**src/rtl/key_seq_decoder.sv**
```systemverilog
// Address-nibble unlock sequencer with a Galois LFSR keystream on SDRD.
// Optional macro KEYSEQ_LOCKOUT_EN adds failure counting and a timed lockout.
module key_seq_decoder #(
    parameter int KEY_LEN = 4,
    parameter int NIB_W = 4,
    parameter logic [KEY_LEN*NIB_W-1:0] KEY = 16'hA5C3,
    parameter int LFSR_W = 8,
    parameter logic [LFSR_W-1:0] LFSR_SEED = 8'hE1,
    parameter logic [LFSR_W-1:0] LFSR_TAPS = 8'hB8,
    parameter int MAX_FAIL = 3,
    parameter int LOCKOUT_LEN = 16,
    localparam int SW = $clog2(KEY_LEN + 1)
) (
    input  logic             clk,
    input  logic             rst_n,
    input  logic             acc_stb,
    input  logic             SSER,
    input  logic             BA13,
    input  logic             BA12,
    input  logic [NIB_W-1:0] BA_KEY,
    input  logic             BR_W,
    output logic             SDRD,
    output logic             sdrd_oe,
    output logic             unlocked,
    output logic [SW-1:0]    step
);

    // state      | meaning
    // ST_LOCKED  | idle, waiting for key[0]
    // ST_SEQ     | part of the key matched, step holds progress
    // ST_OPEN    | unlocked, reads return keystream bits
    // ST_LOCKOUT | too many failures, all accesses ignored until timer expires
    typedef enum logic [1:0] {
        ST_LOCKED  = 2'd0,
        ST_SEQ     = 2'd1,
        ST_OPEN    = 2'd2
`ifdef KEYSEQ_LOCKOUT_EN
        ,
        ST_LOCKOUT = 2'd3
`endif
    } state_t;

    state_t              state_q, state_d;
    logic [SW-1:0]       step_q, step_d;
    logic [LFSR_W-1:0]   lfsr_q, lfsr_d;
    logic                unlocked_q;
    logic [NIB_W-1:0]    key_nib;
    logic                win, qrd, qwr;

`ifdef KEYSEQ_LOCKOUT_EN
    localparam int FW = $clog2(MAX_FAIL + 1);
    localparam int LW = $clog2(LOCKOUT_LEN + 1);
    logic [FW-1:0] fail_q, fail_d;
    logic [LW-1:0] lock_q, lock_d;
`else
    logic [31:0] unused_cfg;
    assign unused_cfg = MAX_FAIL ^ LOCKOUT_LEN;
`endif

    assign win = acc_stb & ~SSER & ~BA13 & BA12;
    assign qrd = win & BR_W;
    assign qwr = win & ~BR_W;

    assign sdrd_oe  = (state_q == ST_OPEN) & qrd;
    assign SDRD     = sdrd_oe & lfsr_q[0];
    assign unlocked = unlocked_q;
    assign step     = step_q;

    always_comb begin
        key_nib = '0;
        for (int i = 0; i < KEY_LEN; i++) begin
            if (step_q == SW'(i)) key_nib = KEY[i*NIB_W +: NIB_W];
        end
    end

    always_comb begin
        state_d = state_q;
        step_d  = step_q;
        lfsr_d  = lfsr_q;
`ifdef KEYSEQ_LOCKOUT_EN
        fail_d  = fail_q;
        lock_d  = lock_q;
`endif
        unique case (state_q)
            ST_LOCKED, ST_SEQ: begin
                if (qwr) begin
                    state_d = ST_LOCKED;
                    step_d  = '0;
                end else if (qrd) begin
                    if (BA_KEY == key_nib) begin
                        if (step_q == SW'(KEY_LEN - 1)) begin
                            state_d = ST_OPEN;
                            step_d  = SW'(KEY_LEN);
                            lfsr_d  = LFSR_SEED;
`ifdef KEYSEQ_LOCKOUT_EN
                            fail_d  = '0;
`endif
                        end else begin
                            state_d = ST_SEQ;
                            step_d  = step_q + 1'b1;
                        end
                    end else begin
                        // no re-arm: a mismatch always restarts from key[0] next access
                        state_d = ST_LOCKED;
                        step_d  = '0;
`ifdef KEYSEQ_LOCKOUT_EN
                        if (fail_q >= FW'(MAX_FAIL - 1)) begin
                            fail_d  = FW'(MAX_FAIL);
                            state_d = ST_LOCKOUT;
                            lock_d  = LW'(LOCKOUT_LEN);
                        end else begin
                            fail_d = fail_q + 1'b1;
                        end
`endif
                    end
                end
            end
            ST_OPEN: begin
                if (qwr) begin
                    state_d = ST_LOCKED;
                    step_d  = '0;
                end else if (qrd) begin
                    lfsr_d = (lfsr_q >> 1) ^ (lfsr_q[0] ? LFSR_TAPS : '0);
                end
            end
`ifdef KEYSEQ_LOCKOUT_EN
            ST_LOCKOUT: begin
                // leave on the edge where the timer reaches zero
                if (lock_q <= LW'(1)) begin
                    lock_d  = '0;
                    state_d = ST_LOCKED;
                    fail_d  = '0;
                end else begin
                    lock_d = lock_q - 1'b1;
                end
            end
`endif
            default: begin
                state_d = ST_LOCKED;
                step_d  = '0;
            end
        endcase
    end

    always_ff @(posedge clk or negedge rst_n) begin
        if (!rst_n) begin
            state_q    <= ST_LOCKED;
            step_q     <= '0;
            lfsr_q     <= LFSR_SEED;
            unlocked_q <= 1'b0;
`ifdef KEYSEQ_LOCKOUT_EN
            fail_q     <= '0;
            lock_q     <= '0;
`endif
        end else begin
            state_q    <= state_d;
            step_q     <= step_d;
            lfsr_q     <= lfsr_d;
            unlocked_q <= (state_d == ST_OPEN);
`ifdef KEYSEQ_LOCKOUT_EN
            fail_q     <= fail_d;
            lock_q     <= lock_d;
`endif
        end
    end

endmodule

```
**config.mk**
```make
export PLATFORM = asap7
export DESIGN_NAME = key_seq_decoder
export DESIGN_NICKNAME = d
export VERILOG_FILES = /design/src/rtl/key_seq_decoder.sv
export SDC_FILE = /design/constraint.sdc
export NUM_CORES = 1
export LEC_CHECK = 0
export BUFFER_PORTS_ARGS = -buffer_cell BUFx2_ASAP7_75t_R
export CAP_MARGIN = 20
export CORE_ASPECT_RATIO = 1.75
export CORE_UTILIZATION = 40
export CORNER = BC
export CTS_BUF_LIST = BUFx4_ASAP7_75t_R BUFx8_ASAP7_75t_R
export DETAILED_ROUTE_END_ITERATION = 8
export GPL_ROUTABILITY_DRIVEN = 0
export GPL_TIMING_DRIVEN = 0
export PLACE_DENSITY = 0.69
export SLEW_MARGIN = 5
export SYNTH_ARGS = -nofsm -noshare
export SYNTH_HDL_FRONTEND = slang
export SYNTH_SLANG_ARGS = --single-unit
export TNS_END_PERCENT = 10
```
**constraint.sdc**
```tcl
# times in ps, capacitances in fF
create_clock -name clk -period 170 [get_ports clk]
set_input_delay 34 -clock clk [delete_from_list [all_inputs] [get_ports clk]]
set_output_delay 34 -clock clk [all_outputs]
set_load 2 [all_outputs]
```
======== Word level (Yosys, flattened, before mapping) ========
Index checks and enable logic that the tools add are counted.
storage, ports and cells
  bits in registers ....................... 14
  bits of input ports ..................... 11
  output and inout port bits .............. 6
  word-level logic and storage cells ...... 61
cells by class
  add/sub/neg operators ................... 1
  eq/ne operators ......................... 15
  muxes and demuxes ....................... 24
  bitwise gates (word level) .............. 11
  reductions and logical operators ........ 6
operator list
  kind                 number
  $mux 8               7
  $pmux 8 s2           1
  $mux 3               5
  $ne 2x2->1 const B   7
  $mux 2               6
  $mux 4               3
  $xor 7x8->8          1
  $and 1x1->1          7
  $reduce_and 7->1     1
  $eq 3x2->1 const B   2
  $pmux 3 s2           1
  $eq 2x2->1 const B   2
  $eq 4x4->1           1
  $pmux 2 s2           1
  $add 3x1->3 const B  1
  $eq 3x1->1 const B   1
  $logic_not 3->1      1
  $ne 3x3->1 const B   1
  $not 1->1            3
  $eq 2x1->1 const B   1
  $logic_not 2->1      1
  $reduce_and 2->1     1
  $reduce_bool 2->1    1
  $reduce_or 2->1      1

======== Logic depth before layout (Yosys ltp) ========
Gate-level depths: netlist of the first run.
  word-level depth ........................ 11
  gate-level depth with buffers ........... 7
  gate-level depth less buffers ........... 5

======== Worst setup path after synthesis of the first run ========
OpenSTA, ideal clock, no wires.
  path kind ............................... register to register
  from .................................... register step_q[0], in the netlist step[0]
  to ...................................... register lfsr_q[5]
  setup time .............................. 14.6 ps
  data arrival time ....................... 173.5 ps
  required time ........................... 155.4 ps
  slack ................................... -18.2 ps
  cell stages (with the launch flop) ...... 7
  path buffers ............................ 1
  clock period less this slack ............ 188.2 ps
  cell sequence ........................... DFFASRHQNx1 -> INVx4 -> AND4x1 -> AO221x2 -> AND4x1 -> BUFx6f -> OA21x2
between the ends
  longest elaborated chain between the ends .. 8
  elaborated cells on any way between the ends .. 12
  classes of those cells .................. 6 x eq/ne; 4 x mux; 2 x reduce/logical
ends and longest elaborated chain
  item                                 RTL line  source
  from (decl)                          44        logic [SW-1:0] step_q, step_d;
  from (signal assigned)               157       step_q <= step_d;
  $logic_not 3->1                      72        if (step_q == SW'(i)) key_nib = KEY[i*NIB_W +: NIB_W];
  $mux 2                               72
  $mux 4 (3 in a row)                  72
  $eq 4x4->1                           90        if (BA_KEY == key_nib) begin
  $ne 2x2->1 (no source line)          n/a
  $reduce_and 7->1 (no source line) *  n/a
  to (signal assigned)                 158       lfsr_q <= lfsr_d;
  to (decl)                            45        logic [LFSR_W-1:0] lfsr_q, lfsr_d;
Every way passes the cells marked *; elsewhere a longest branch is shown, timed or not.
A chain may end at the register's enable or synchronous reset.

==> results of run 1 <==
-- cell families (layout without fill, tap and decap cells) --
logic type,Yosys count,count (layout),synth area share
flip-flops,13,13,0.357
AND/OR/NAND/NOR,35,35,0.240
AO/OA/AOI/OAI,32,32,0.253
other,1,13,0.00317
buffers and inverters,22,47,0.100
XOR/XNOR,4,4,0.0465
-- cell type report --
cell class,instances,share of cell area
Clock buffer,3,0.0168
Tie cell,13,0.0313
Inverter,15,0.0425
Timing Repair Buffer,21,0.0938
Buffer,7,0.0401
Clock inverter,1,0.00321
Multi-Input combinational cell,71,0.412
Tap cell,56,0.0897
Sequential cell,13,0.271
-- cells in the final DEF (no fill, tap or decap), types with 3 or more instances in the layout --
cell / synthesis / final
BUFx6f: 1 / 3
AND5x1: 4 / 4
AO21x1: 5 / 5
BUFx3: 2 / 9
OR3x1: 4 / 4
AND3x1: 7 / 7
TIEHIx1: 1 / 13
NAND2x1: 7 / 7
XNOR2x2: 3 / 3
AND4x1: 4 / 4
NOR2x1: 3 / 3
AOI21x1: 5 / 5
OA21x2: 10 / 10
BUFx4: 0 / 3
DFFASRHQNx1: 13 / 13
INVx1: 13 / 13
OAI21x1: 5 / 5
BUFx2: 3 / 15
-- worst paths after layout --
| kind | to | cells past startpoint | slack, ps | from |
|---|---|---|---|---|
| max | SDRD | 5 | -15 | unlocked$_DFF_PN0_ |
| min | lfsr_q[4]$_DFFE_PN0P_ | 1 | 0.3 | rst_n |
| max reg2reg | lfsr_q[7]$_DFFE_PN1P_ | 7 | -14 | step[0]$_DFFE_PN0P_ |
| min reg2reg | lfsr_q[3]$_DFFE_PN0P_ | 2 | 52 | lfsr_q[3]$_DFFE_PN0P_ |
| max in group asynchronous | lfsr_q[0]$_DFFE_PN1P_ | 1 | 145 | rst_n |
| min in group clk | state_q[0]$_DFF_PN0_ | 3 | 29 | BR_W |
-- critical path, stage by stage (launching register included) --
cell and delay [ps]:
DFFASRHQNx1 43, BUFx6f 17, INVx6 5, AND2x4 16
AND3x1 19, BUFx3 14
-- layer usage --
layer / global-route usage / share of wire / wire (um)
M6: 0 / 0 / 0
M3: 0.127 / 0.55 / 151
M5: 0.0272 / 0.033 / 9
M7: 0 / 0 / 0
M2: 0.103 / 0.34 / 94
M4: 0.0221 / 0.066 / 18
-- power groups by stage --
stage               logic, uW  registers, uW  clock network [uW]
floorplan                16.1           77.4                   0
global placement         27.0           77.4                   0
detailed placement       27.5           77.4                   0
CTS                      30.1           75.0                86.5
global route             31.9           74.9                90.1
finish                   30.3           74.9                85.6
-- through the flow --
step	utilization	worst slack [ps]	total power, uW	instance area, sq um	setup TNS [ps]
3_3_place_gp	0.518	-20.8	104	17.1	-147
5_1_grt	0.550	-18.9	197	18.2	-140
6_report	0.550	-15.4	191	18.2	-104
4_1_cts	0.550	-15.3	192	18.2	-95.5
3_5_place_dp	0.518	-20.8	105	17.1	-148
2_1_floorplan	-	-16.4	93.4	14.3	-77.6
-- what timing repair did --
| item | in CTS | in global routing |
|---|---|---|
| setup buffers | 5 | 0 |
| setup endpoints to repair | 15 | 12 |
| resized for setup | 9 | 0 |
| gates cloned | 0 | 0 |
| endpoints found under the hold margin | 0 | 0 |
| pin swaps | 2 | 1 |
-- sequential cells by signal, summed over array words and instances (netlist names) --
| register | count |
|---|---|
| lfsr_q | 8 |
| state_q | 1 |
| step | 3 |
| unlocked | 1 |
==> metrics.txt, run 1 <==
# TYPE chip_impl_metric gauge
chip_impl_metric{name="tightest_slew",unit="ps"} 53.2
chip_impl_metric{name="fp.dieW",unit="um"} 6.44
chip_impl_metric{name="core_area",unit="sq um"} 33.1
chip_impl_metric{name="detail_route.iter0.violations",unit=""} 9
chip_impl_metric{name="post_synth.cell_area_avg",unit="sq um"} 0.129
chip_impl_metric{name="design.portCount",unit=""} 17
chip_impl_metric{name="maximum_number_of_pins_on_one_net_before_global_route_repair",unit=""} 14
chip_impl_metric{name="routed-via-count",unit=""} 1107
chip_impl_metric{name="power_frac_clock",unit=""} 0.448
chip_impl_info{name="critical_path.endpoint_type",value="primary output"} 1
chip_impl_metric{name="mappedNetlistArea",unit="sq um"} 13.8
chip_impl_metric{name="grt_remaining_overflow",unit=""} 0
chip_impl_metric{name="max_clock_freq",unit="GHz"} 5.39
chip_impl_metric{name="number_of_global_route_vias_before_repair",unit=""} 1095
chip_impl_metric{name="wirelength",unit="um"} 273
chip_impl_metric{name="switching_fraction_of_total_power",unit=""} 0.312
chip_impl_metric{name="ys.warnings.count",unit=""} 1
chip_impl_info{name="synth_top_cells_by_count",value="DFFASRHQNx1 (13), INVx1 (13), OA21x2 (10)"} 1
chip_impl_info{name="path_class",value="reg -> out"} 1
chip_impl_metric{name="setup_viol",unit=""} 8
chip_impl_metric{name="final_layout_size_suffix_gt1_frac",unit=""} 0.389
chip_impl_metric{name="drv.max_cap_violation_count",unit=""} 0
chip_impl_metric{name="dieArea",unit="sq um"} 62.9
chip_impl_metric{name="io_buffer_count",unit=""} 16
chip_impl_metric{name="sw_pwr",unit="uW"} 59.5
chip_impl_metric{name="grt.total_usage",unit=""} 0.0579
chip_impl_info{name="synth.largest_area_cell",value="DFFASRHQNx1"} 1
chip_impl_metric{name="area_delta_synth_final",unit="%"} 31.9
chip_impl_info{name="status",value="complete, but fails checks"} 1
chip_impl_info{name="synthTopCellsByArea",value="DFFASRHQNx1 (36%), OA21x2 (7.4%), AND3x1 (4.4%), NAND2x1 (4.4%), AOI21x1 (4.2%)"} 1
chip_impl_metric{name="dp_cells",unit=""} 191
chip_impl_metric{name="worstPathArrival",unit="ps"} 151
chip_impl_metric{name="syn_inst",unit=""} 107
chip_impl_metric{name="multi_input_comb_area",unit="sq um"} 7.49
chip_impl_metric{name="share_comb_of_total_power",unit=""} 0.159
chip_impl_metric{name="clkSinkCount",unit=""} 13
chip_impl_metric{name="synth.yosys.seq_area_share",unit=""} 0.357
chip_impl_metric{name="cts_hold_buf",unit=""} 0
chip_impl_metric{name="power_frac_seq",unit=""} 0.393
chip_impl_metric{name="antennaDiodeCount",unit=""} 0
chip_impl_metric{name="ff_latch_area",unit="sq um"} 4.93
chip_impl_metric{name="wire_per_inst",unit="um"} 1.37
chip_impl_metric{name="drt-vias-per-instance",unit=""} 5.54
chip_impl_metric{name="final_antenna_net_count",unit=""} 0
chip_impl_metric{name="layoutNonFillerInstCount",unit=""} 200
chip_impl_metric{name="grt_pass1_wl",unit="um"} 470
chip_impl_metric{name="ctsHtreeMaxLevel",unit=""} 1
chip_impl_info{name="hold_class",value="in -> async"} 1
chip_impl_info{name="synth-main-ff-cell",value="DFFASRHQNx1"} 1
chip_impl_metric{name="crit_fanout",unit=""} 7
chip_impl_metric{name="slew_headroom",unit=""} 0.834
chip_impl_metric{name="required",unit="ps"} 136
chip_impl_metric{name="initial_core_util",unit=""} 0.417
chip_impl_info{name="root_buffer",value="BUFx4"} 1
chip_impl_metric{name="post-route-period-util",unit=""} 1.09
chip_impl_metric{name="irDropWorstVdd",unit="V"} 0.00348
chip_impl_metric{name="worst_slack",unit="ps"} -15.4
chip_impl_metric{name="timing_max_transition_violations_final",unit=""} 0
chip_impl_metric{name="cts_buffer_depth",unit=""} 2
chip_impl_metric{name="insertion_delay",unit="ps"} 37
chip_impl_metric{name="finalWorstPathRequiredPeriod",unit="ps"} 185
chip_impl_metric{name="synth_cell_types",unit=""} 30
chip_impl_metric{name="filler_cells_inserted",unit=""} 194
chip_impl_metric{name="rows",unit=""} 28
chip_impl_metric{name="cell_internal_pwr",unit="uW"} 131
chip_impl_metric{name="dr.pass1.iters",unit=""} 4
chip_impl_metric{name="cellLeakagePower",unit="uW"} 0.0108
chip_impl_metric{name="power_per_cell_area",unit="nW/um^2"} 10500
chip_impl_metric{name="hold_violations",unit=""} 0
chip_impl_metric{name="numCtsBuffers",unit=""} 3
chip_impl_metric{name="final_nets",unit=""} 156
chip_impl_metric{name="fin_hold_ws",unit="ps"} 0.279
chip_impl_metric{name="netlist.area_leader.share",unit=""} 0.357
chip_impl_metric{name="clkTransAtPathRegs",unit="ps"} 14
chip_impl_info{name="tritoncts_clock_tree",value="done"} 1
chip_impl_metric{name="synth.ff_latch_count",unit=""} 13
chip_impl_metric{name="proportion_of_synthesized_flip_flops_having_asynchronous_set_or_reset",unit=""} 1.00
chip_impl_info{name="startpoint_type",value="flip-flop"} 1
chip_impl_metric{name="die_h",unit="um"} 9.77
chip_impl_info{name="violated_checks",value="negative setup slack"} 1
chip_impl_metric{name="hpwlAfterDp",unit="um"} 216
chip_impl_metric{name="clock-skew-final",unit="ps"} 1.81
chip_impl_info{name="unrepaired_setup_endpoints_after_global_routing",value="yes"} 1
chip_impl_metric{name="post-route-drc-count",unit=""} 0
(Power assumes the default switching activity.)
==> inputs of run 2 (changes only) <==
Settings changed: CTS_BUF_LIST BUFx4_ASAP7_75t_R BUFx8_ASAP7_75t_R to unset.
==> run 2 against run 1 <==
The flow still finishes with violations (negative setup slack). Combinational power rose by 4%. Cell area increased by 3.2%. Worst hold slack gained 3.8 ps. Die area unchanged. Clock power rose by 23%. Flip-flop and latch count is the same. Routed wire length increased by 4.0%. Register-to-register slack improved by 3 ps. Sequential share of layout area is 0.84 points lower.
==> metrics.txt, run 2 (synthesis gave the netlist of run 1 again) <==
# TYPE chip_impl_metric gauge
chip_impl_metric{name="power_frac_clock",unit=""} 0.497
chip_impl_metric{name="drt-vias-per-instance",unit=""} 5.54
chip_impl_metric{name="die_h",unit="um"} 9.77
chip_impl_metric{name="wirelength",unit="um"} 284
chip_impl_info{name="status",value="complete, but fails checks"} 1
chip_impl_metric{name="fin_hold_ws",unit="ps"} 4.06
chip_impl_metric{name="final_nets",unit=""} 161
chip_impl_metric{name="hold_violations",unit=""} 0
chip_impl_metric{name="setup_viol",unit=""} 15
chip_impl_metric{name="multi_input_comb_area",unit="sq um"} 7.49
chip_impl_metric{name="tightest_slew",unit="ps"} 52.7
chip_impl_metric{name="ff_latch_area",unit="sq um"} 4.93
chip_impl_metric{name="placement.cell_area",unit="sq um"} 17.1
chip_impl_info{name="startpoint_type",value="flip-flop"} 1
chip_impl_metric{name="hpwlAfterDp",unit="um"} 216
chip_impl_metric{name="routed-via-count",unit=""} 1136
chip_impl_metric{name="final_antenna_net_count",unit=""} 0
chip_impl_metric{name="cts_hold_buf",unit=""} 0
chip_impl_metric{name="clkTransAtPathRegs",unit="ps"} 20
chip_impl_metric{name="required",unit="ps"} 136
chip_impl_metric{name="detail_route.iter0.violations",unit=""} 12
chip_impl_metric{name="initial_core_util",unit=""} 0.417
chip_impl_metric{name="design.portCount",unit=""} 17
chip_impl_metric{name="power_frac_seq",unit=""} 0.353
chip_impl_metric{name="dp_cells",unit=""} 191
chip_impl_metric{name="fp.dieW",unit="um"} 6.44
chip_impl_metric{name="clock-skew-final",unit="ps"} 2.67
chip_impl_info{name="critical_path.endpoint_type",value="primary output"} 1
chip_impl_metric{name="grt_remaining_overflow",unit=""} 0
chip_impl_metric{name="crit_fanout",unit=""} 7
chip_impl_metric{name="power_per_cell_area",unit="nW/um^2"} 11200
chip_impl_metric{name="antennaDiodeCount",unit=""} 0
chip_impl_metric{name="io_buffer_count",unit=""} 16
chip_impl_metric{name="rows",unit=""} 28
chip_impl_metric{name="wire_per_inst",unit="um"} 1.39
chip_impl_info{name="tritoncts_clock_tree",value="done"} 1
chip_impl_info{name="violated_checks",value="negative setup slack"} 1
chip_impl_metric{name="worst_slack",unit="ps"} -12.9
chip_impl_metric{name="dieArea",unit="sq um"} 62.9
chip_impl_metric{name="final_layout_size_suffix_gt1_frac",unit=""} 0.409
chip_impl_metric{name="insertion_delay",unit="ps"} 32
chip_impl_info{name="regMostFlops",value="lfsr_q"} 1
chip_impl_metric{name="finalWorstPathRequiredPeriod",unit="ps"} 183
chip_impl_metric{name="filler_cells_inserted",unit=""} 194
chip_impl_metric{name="totalPowerFinal",unit="uW"} 211
chip_impl_metric{name="cts_buffer_depth",unit=""} 2
chip_impl_metric{name="timing_max_transition_violations_final",unit=""} 0
chip_impl_info{name="path_class",value="reg -> out"} 1
chip_impl_metric{name="worstPathArrival",unit="ps"} 149
chip_impl_metric{name="numCtsBuffers",unit=""} 3
chip_impl_metric{name="irDropWorstVdd",unit="V"} 0.00428
chip_impl_metric{name="switching_fraction_of_total_power",unit=""} 0.284
chip_impl_metric{name="maximum_number_of_pins_on_one_net_before_global_route_repair",unit=""} 14
chip_impl_metric{name="ctsHtreeMaxLevel",unit=""} 1
chip_impl_metric{name="slew_headroom",unit=""} 0.835
chip_impl_metric{name="number_of_global_route_vias_before_repair",unit=""} 1102
chip_impl_metric{name="max_clock_freq",unit="GHz"} 5.47
chip_impl_metric{name="dr.pass1.iters",unit=""} 3
chip_impl_metric{name="clkSinkCount",unit=""} 13
chip_impl_info{name="root_buffer",value="BUFx2"} 1
chip_impl_metric{name="largest_register_ffs",unit=""} 8
chip_impl_metric{name="grt.total_usage",unit=""} 0.0594
chip_impl_metric{name="post-route-period-util",unit=""} 1.08
chip_impl_info{name="hold_class",value="in -> async"} 1
chip_impl_metric{name="core_area",unit="sq um"} 33.1
chip_impl_info{name="layout.cells.most_common",value="BUFx2"} 1
chip_impl_metric{name="area_delta_synth_final",unit="%"} 36.1
chip_impl_metric{name="cellLeakagePower",unit="uW"} 0.0114
chip_impl_metric{name="layoutNonFillerInstCount",unit=""} 205
chip_impl_metric{name="grt_pass1_wl",unit="um"} 479
chip_impl_metric{name="fin_setup_tns",unit="ps"} -122
chip_impl_metric{name="sw_pwr",unit="uW"} 59.9
chip_impl_metric{name="post-route-drc-count",unit=""} 0
chip_impl_metric{name="rr_worst_depth",unit=""} 7
chip_impl_metric{name="share_comb_of_total_power",unit=""} 0.149
chip_impl_info{name="mostFrequentLayoutCells",value="BUFx2 (18), INVx1 (13), BUFx3 (13), DFFASRHQNx1 (13), TIEHIx1 (13)"} 1
chip_impl_metric{name="stdcell_area",unit="sq um"} 18.8
chip_impl_info{name="unrepaired_setup_endpoints_after_global_routing",value="yes"} 1
chip_impl_metric{name="drv.max_cap_violation_count",unit=""} 0
chip_impl_metric{name="cell_internal_pwr",unit="uW"} 151
-- run 2: layer usage --
layer | global-route usage | wire length (um)
M2 | 0.108 | 98
M3 | 0.130 | 158
M4 | 0.0214 | 18
M5 | 0.0272 | 9
M6 | 0 | 0
M7 | 0 | 0
-- run 2: path summary, 6_finish.rpt --
kind / from / to / slack [ps]
setup reg to reg: step[0]$_DFFE_PN0P_ / step[2]$_DFFE_PN0P_ / -11
max in group asynchronous: rst_n / lfsr_q[0]$_DFFE_PN1P_ / 140
hold / removal: rst_n / lfsr_q[4]$_DFFE_PN0P_ / 4
hold reg to reg: lfsr_q[3]$_DFFE_PN0P_ / lfsr_q[3]$_DFFE_PN0P_ / 52
min in group clk: BR_W / state_q[0]$_DFF_PN0_ / 34
setup / recovery: unlocked$_DFF_PN0_ / SDRD / -13
-- run 2: power groups by stage --
| stage | Clock [uW] | Sequential [uW] | Combinational [uW] |
|---|---|---|---|
| 2_1_floorplan | 0 | 77.4 | 16.1 |
| 3_3_place_gp | 0 | 77.4 | 27.0 |
| 3_5_place_dp | 0 | 77.4 | 27.5 |
| 4_1_cts | 106 | 74.5 | 31.3 |
| 5_1_grt | 110 | 74.5 | 33.1 |
| 6_report | 105 | 74.5 | 31.5 |
-- run 2: metrics by stage --
step                setup WS (ps)  utilization
global placement            -20.8        0.518
CTS                         -11.7        0.567
finish                      -12.9        0.568
detailed placement          -20.8        0.518
global route                -16.5        0.568
floorplan                   -16.4            -
-- run 2: critical path, cell delays in order, from the launching register on --
cell and delay [ps]:
DFFASRHQNx1 45, BUFx6f 17, INVx6 5, AND2x4 16, AND3x1 19, BUFx3 14
-- run 2: area by class of cell --
cell class              instances  share of cell area
multi-input cells              71               0.399
flip-flops and latches         13               0.262
repair buffers                 26               0.117
well taps                      56              0.0870
inverters                      15              0.0411
plain buffers                   7              0.0388
tie cells                      13              0.0303
clock buffers                   4              0.0241
-- run 2: what timing repair did --
action,in CTS,in global routing
pin swaps,5,1
gates resized for setup,8,1
setup endpoints to repair,15,16
setup buffers,10,0
==> inputs of run 3 (changes only) <==
Settings changed: MAX_ROUTING_LAYER set to M5, PLACE_DENSITY 0.69 to 0.62.
==> run 3 against run 2 <==
The flow still finishes with violations (negative setup slack). First-iteration DRC count increased by 110%. Sequential share of layout area increased by 0.31 points. Count of clock-buffer cells in the layout unchanged. Setup slack got worse by 0.68 ps. Highest routed layer unchanged.
==> metrics.txt, run 3 (synthesis gave the netlist of run 1 again) <==
# TYPE chip_impl_metric gauge
chip_impl_info{name="mostFrequentLayoutCells",value="BUFx2 (20), DFFASRHQNx1 (13), TIEHIx1 (13)"} 1
chip_impl_info{name="rr_startpoint",value="step[0]$_DFFE_PN0P_"} 1
chip_impl_metric{name="fin_setup_tns",unit="ps"} -129
chip_impl_metric{name="largest_register_ffs",unit=""} 8
chip_impl_info{name="violated_checks",value="negative setup slack"} 1
chip_impl_metric{name="power_frac_seq",unit=""} 0.424
chip_impl_metric{name="grt_remaining_overflow",unit=""} 0
chip_impl_metric{name="power_frac_clock",unit=""} 0.402
chip_impl_info{name="tritoncts_clock_tree",value="done"} 1
chip_impl_metric{name="post-route-drc-count",unit=""} 0
chip_impl_info{name="critical_path.cell_chain",value="BUFx6f, INVx4, AND4x1, AO221x2, AND4x1, BUFx6f, OA21x2"} 1
chip_impl_info{name="root_buffer",value="BUFx2"} 1
chip_impl_info{name="path_class",value="reg -> reg"} 1
chip_impl_metric{name="slew_headroom",unit=""} 0.835
chip_impl_metric{name="initial_core_util",unit=""} 0.417
chip_impl_metric{name="cell_internal_pwr",unit="uW"} 118
chip_impl_info{name="unrepaired_setup_endpoints_after_global_routing",value="yes"} 1
chip_impl_metric{name="antennaDiodeCount",unit=""} 0
chip_impl_metric{name="grt_use_m4",unit=""} 0.0147
chip_impl_metric{name="cellLeakagePower",unit="uW"} 0.0112
chip_impl_metric{name="io_buffer_count",unit=""} 16
chip_impl_metric{name="crit_path_max_incr_delay",unit="ps"} 44
chip_impl_metric{name="grtUsagem2",unit=""} 0.115
chip_impl_info{name="grt.busiest_layer",value="M3"} 1
chip_impl_metric{name="power_per_cell_area",unit="nW/um^2"} 9470
chip_impl_info{name="critPathLaunch",value="step[0]$_DFFE_PN0P_"} 1
chip_impl_metric{name="pre_cts_slack",unit="ps"} -22.3
chip_impl_metric{name="drv.max_cap_violation_count",unit=""} 0
chip_impl_metric{name="grt_util_m3",unit=""} 0.137
chip_impl_metric{name="finalWorstPathRequiredPeriod",unit="ps"} 184
chip_impl_metric{name="post-route-period-util",unit=""} 1.08
chip_impl_metric{name="worst_slack",unit="ps"} -13.6
chip_impl_metric{name="dr.pass1.iters",unit=""} 3
chip_impl_metric{name="fin_hold_ws",unit="ps"} 5.17
chip_impl_metric{name="final_nets",unit=""} 159
chip_impl_metric{name="routed-via-count",unit=""} 1107
chip_impl_metric{name="sw_pwr",unit="uW"} 57.5
chip_impl_metric{name="die_h",unit="um"} 9.77
chip_impl_metric{name="switching_fraction_of_total_power",unit=""} 0.327
chip_impl_metric{name="share_comb_of_total_power",unit=""} 0.174
chip_impl_metric{name="timing_max_transition_violations_final",unit=""} 0
chip_impl_metric{name="cts_buffer_depth",unit=""} 2
chip_impl_metric{name="irDropWorstVdd",unit="V"} 0.00275
chip_impl_info{name="startpoint_type",value="flip-flop"} 1
chip_impl_metric{name="max_clock_freq",unit="GHz"} 5.45
chip_impl_metric{name="required",unit="ps"} 188
chip_impl_metric{name="grt_pass1_wl",unit="um"} 490
chip_impl_metric{name="rows",unit=""} 28
chip_impl_metric{name="setup_viol",unit=""} 13
chip_impl_info{name="regMostFlops",value="lfsr_q"} 1
chip_impl_metric{name="worstPathArrival",unit="ps"} 202
chip_impl_metric{name="wire_per_inst",unit="um"} 1.41
chip_impl_info{name="status",value="complete, but fails checks"} 1
chip_impl_metric{name="number_of_global_route_vias_before_repair",unit=""} 1132
chip_impl_metric{name="tightest_slew",unit="ps"} 52.7
chip_impl_metric{name="filler_cells_inserted",unit=""} 207
chip_impl_metric{name="wirelength",unit="um"} 286
chip_impl_metric{name="placement.cell_area",unit="sq um"} 17.1
chip_impl_metric{name="crit_fanout",unit=""} 6
chip_impl_info{name="critical-path-slowest-cell",value="DFFASRHQNx1"} 1
chip_impl_metric{name="detail_route.iter0.violations",unit=""} 25
chip_impl_metric{name="final_antenna_net_count",unit=""} 0
chip_impl_metric{name="dieArea",unit="sq um"} 62.9
chip_impl_metric{name="clkTransAtPathRegs",unit="ps"} 18
chip_impl_metric{name="ctsHtreeMaxLevel",unit=""} 1
chip_impl_metric{name="core_area",unit="sq um"} 33.1
chip_impl_metric{name="insertion_delay",unit="ps"} 31
chip_impl_info{name="hold_class",value="in -> async"} 1
chip_impl_metric{name="clock-skew-final",unit="ps"} 1.93
chip_impl_metric{name="fp.dieW",unit="um"} 6.44
chip_impl_info{name="critical_path.endpoint_type",value="flip-flop"} 1
chip_impl_metric{name="hpwlAfterDp",unit="um"} 219
chip_impl_info{name="layout.cells.most_common",value="BUFx2"} 1
chip_impl_metric{name="clkSinkCount",unit=""} 13
chip_impl_metric{name="grt.total_usage",unit=""} 0.0792
chip_impl_metric{name="drt-vias-per-instance",unit=""} 5.45
chip_impl_metric{name="maximum_number_of_pins_on_one_net_before_global_route_repair",unit=""} 14
chip_impl_metric{name="numCtsBuffers",unit=""} 3
chip_impl_metric{name="hold_violations",unit=""} 0
chip_impl_metric{name="stdcell_area",unit="sq um"} 18.6
chip_impl_metric{name="final_core_utilization",unit=""} 0.561
chip_impl_metric{name="design.portCount",unit=""} 17
chip_impl_metric{name="area_delta_synth_final",unit="%"} 34.6
chip_impl_metric{name="final_layout_size_suffix_gt1_frac",unit=""} 0.408
## run 3: layout make-up
type                       instances  area (sq um)  area share
timing repair buffer              24          2.01       0.108
inverter                          15         0.787      0.0424
buffer                             7         0.787      0.0424
clock buffer                       4         0.292      0.0157
multi-input combinational         71          7.55       0.407
tap                               56          1.63      0.0880
sequential                        13          4.93       0.266
tie                               13         0.569      0.0306
## run 3: repair_timing
item	in CTS	in global routing
pin swaps	2	5
gates resized for setup	13	0
setup endpoints to repair	15	15
cloned	0	0
hold buffers	0	0
setup buffers	7	1
## run 3: worst paths after layout
kind                                    endpoint  slack (ps)  depth (start not counted)
max in group asynchronous  lfsr_q[0]$_DFFE_PN1P_         138                          1
min in group clk            state_q[0]$_DFF_PN0_          31                          3
max                        lfsr_q[5]$_DFFE_PN1P_         -14                          7
min                         state_q[0]$_DFF_PN0_           5                          1
max reg2reg                lfsr_q[5]$_DFFE_PN1P_         -14                          7
min reg2reg                lfsr_q[3]$_DFFE_PN0P_          52                          2
## run 3: per-layer routing
layer | up-vias | wire length (um)
M5 | 0 | 7
M7 | - | 0
M4 | 6 | 15
M1 | 443 | -
M6 | 0 | 0
M3 | 36 | 161
M2 | 622 | 102
## run 3: critical path: cells and delay by family, from the launching register on
family | cells | cell delay, ps
flip-flops | 1 | 44
buffers and inverters | 3 | 38
AND/OR/NAND/NOR | 2 | 43
AO/OA/AOI/OAI | 2 | 44
## run 3: power groups by stage
stage	clock (uW)	sequential (uW)	combinational [uW]
finish	70.7	74.6	30.5
detailed placement	0	77.5	27.6
global placement	0	77.5	27.1
CTS	71.1	74.6	29.8
global route	76.3	74.5	32.3
floorplan	0	77.4	16.1
## run 3: stage by stage
step | cells | total power, uW
finish | 203 | 176
global route | 203 | 183
global placement | 191 | 105
CTS | 202 | 175
detailed placement | 191 | 105
floorplan | 119 | 93.4
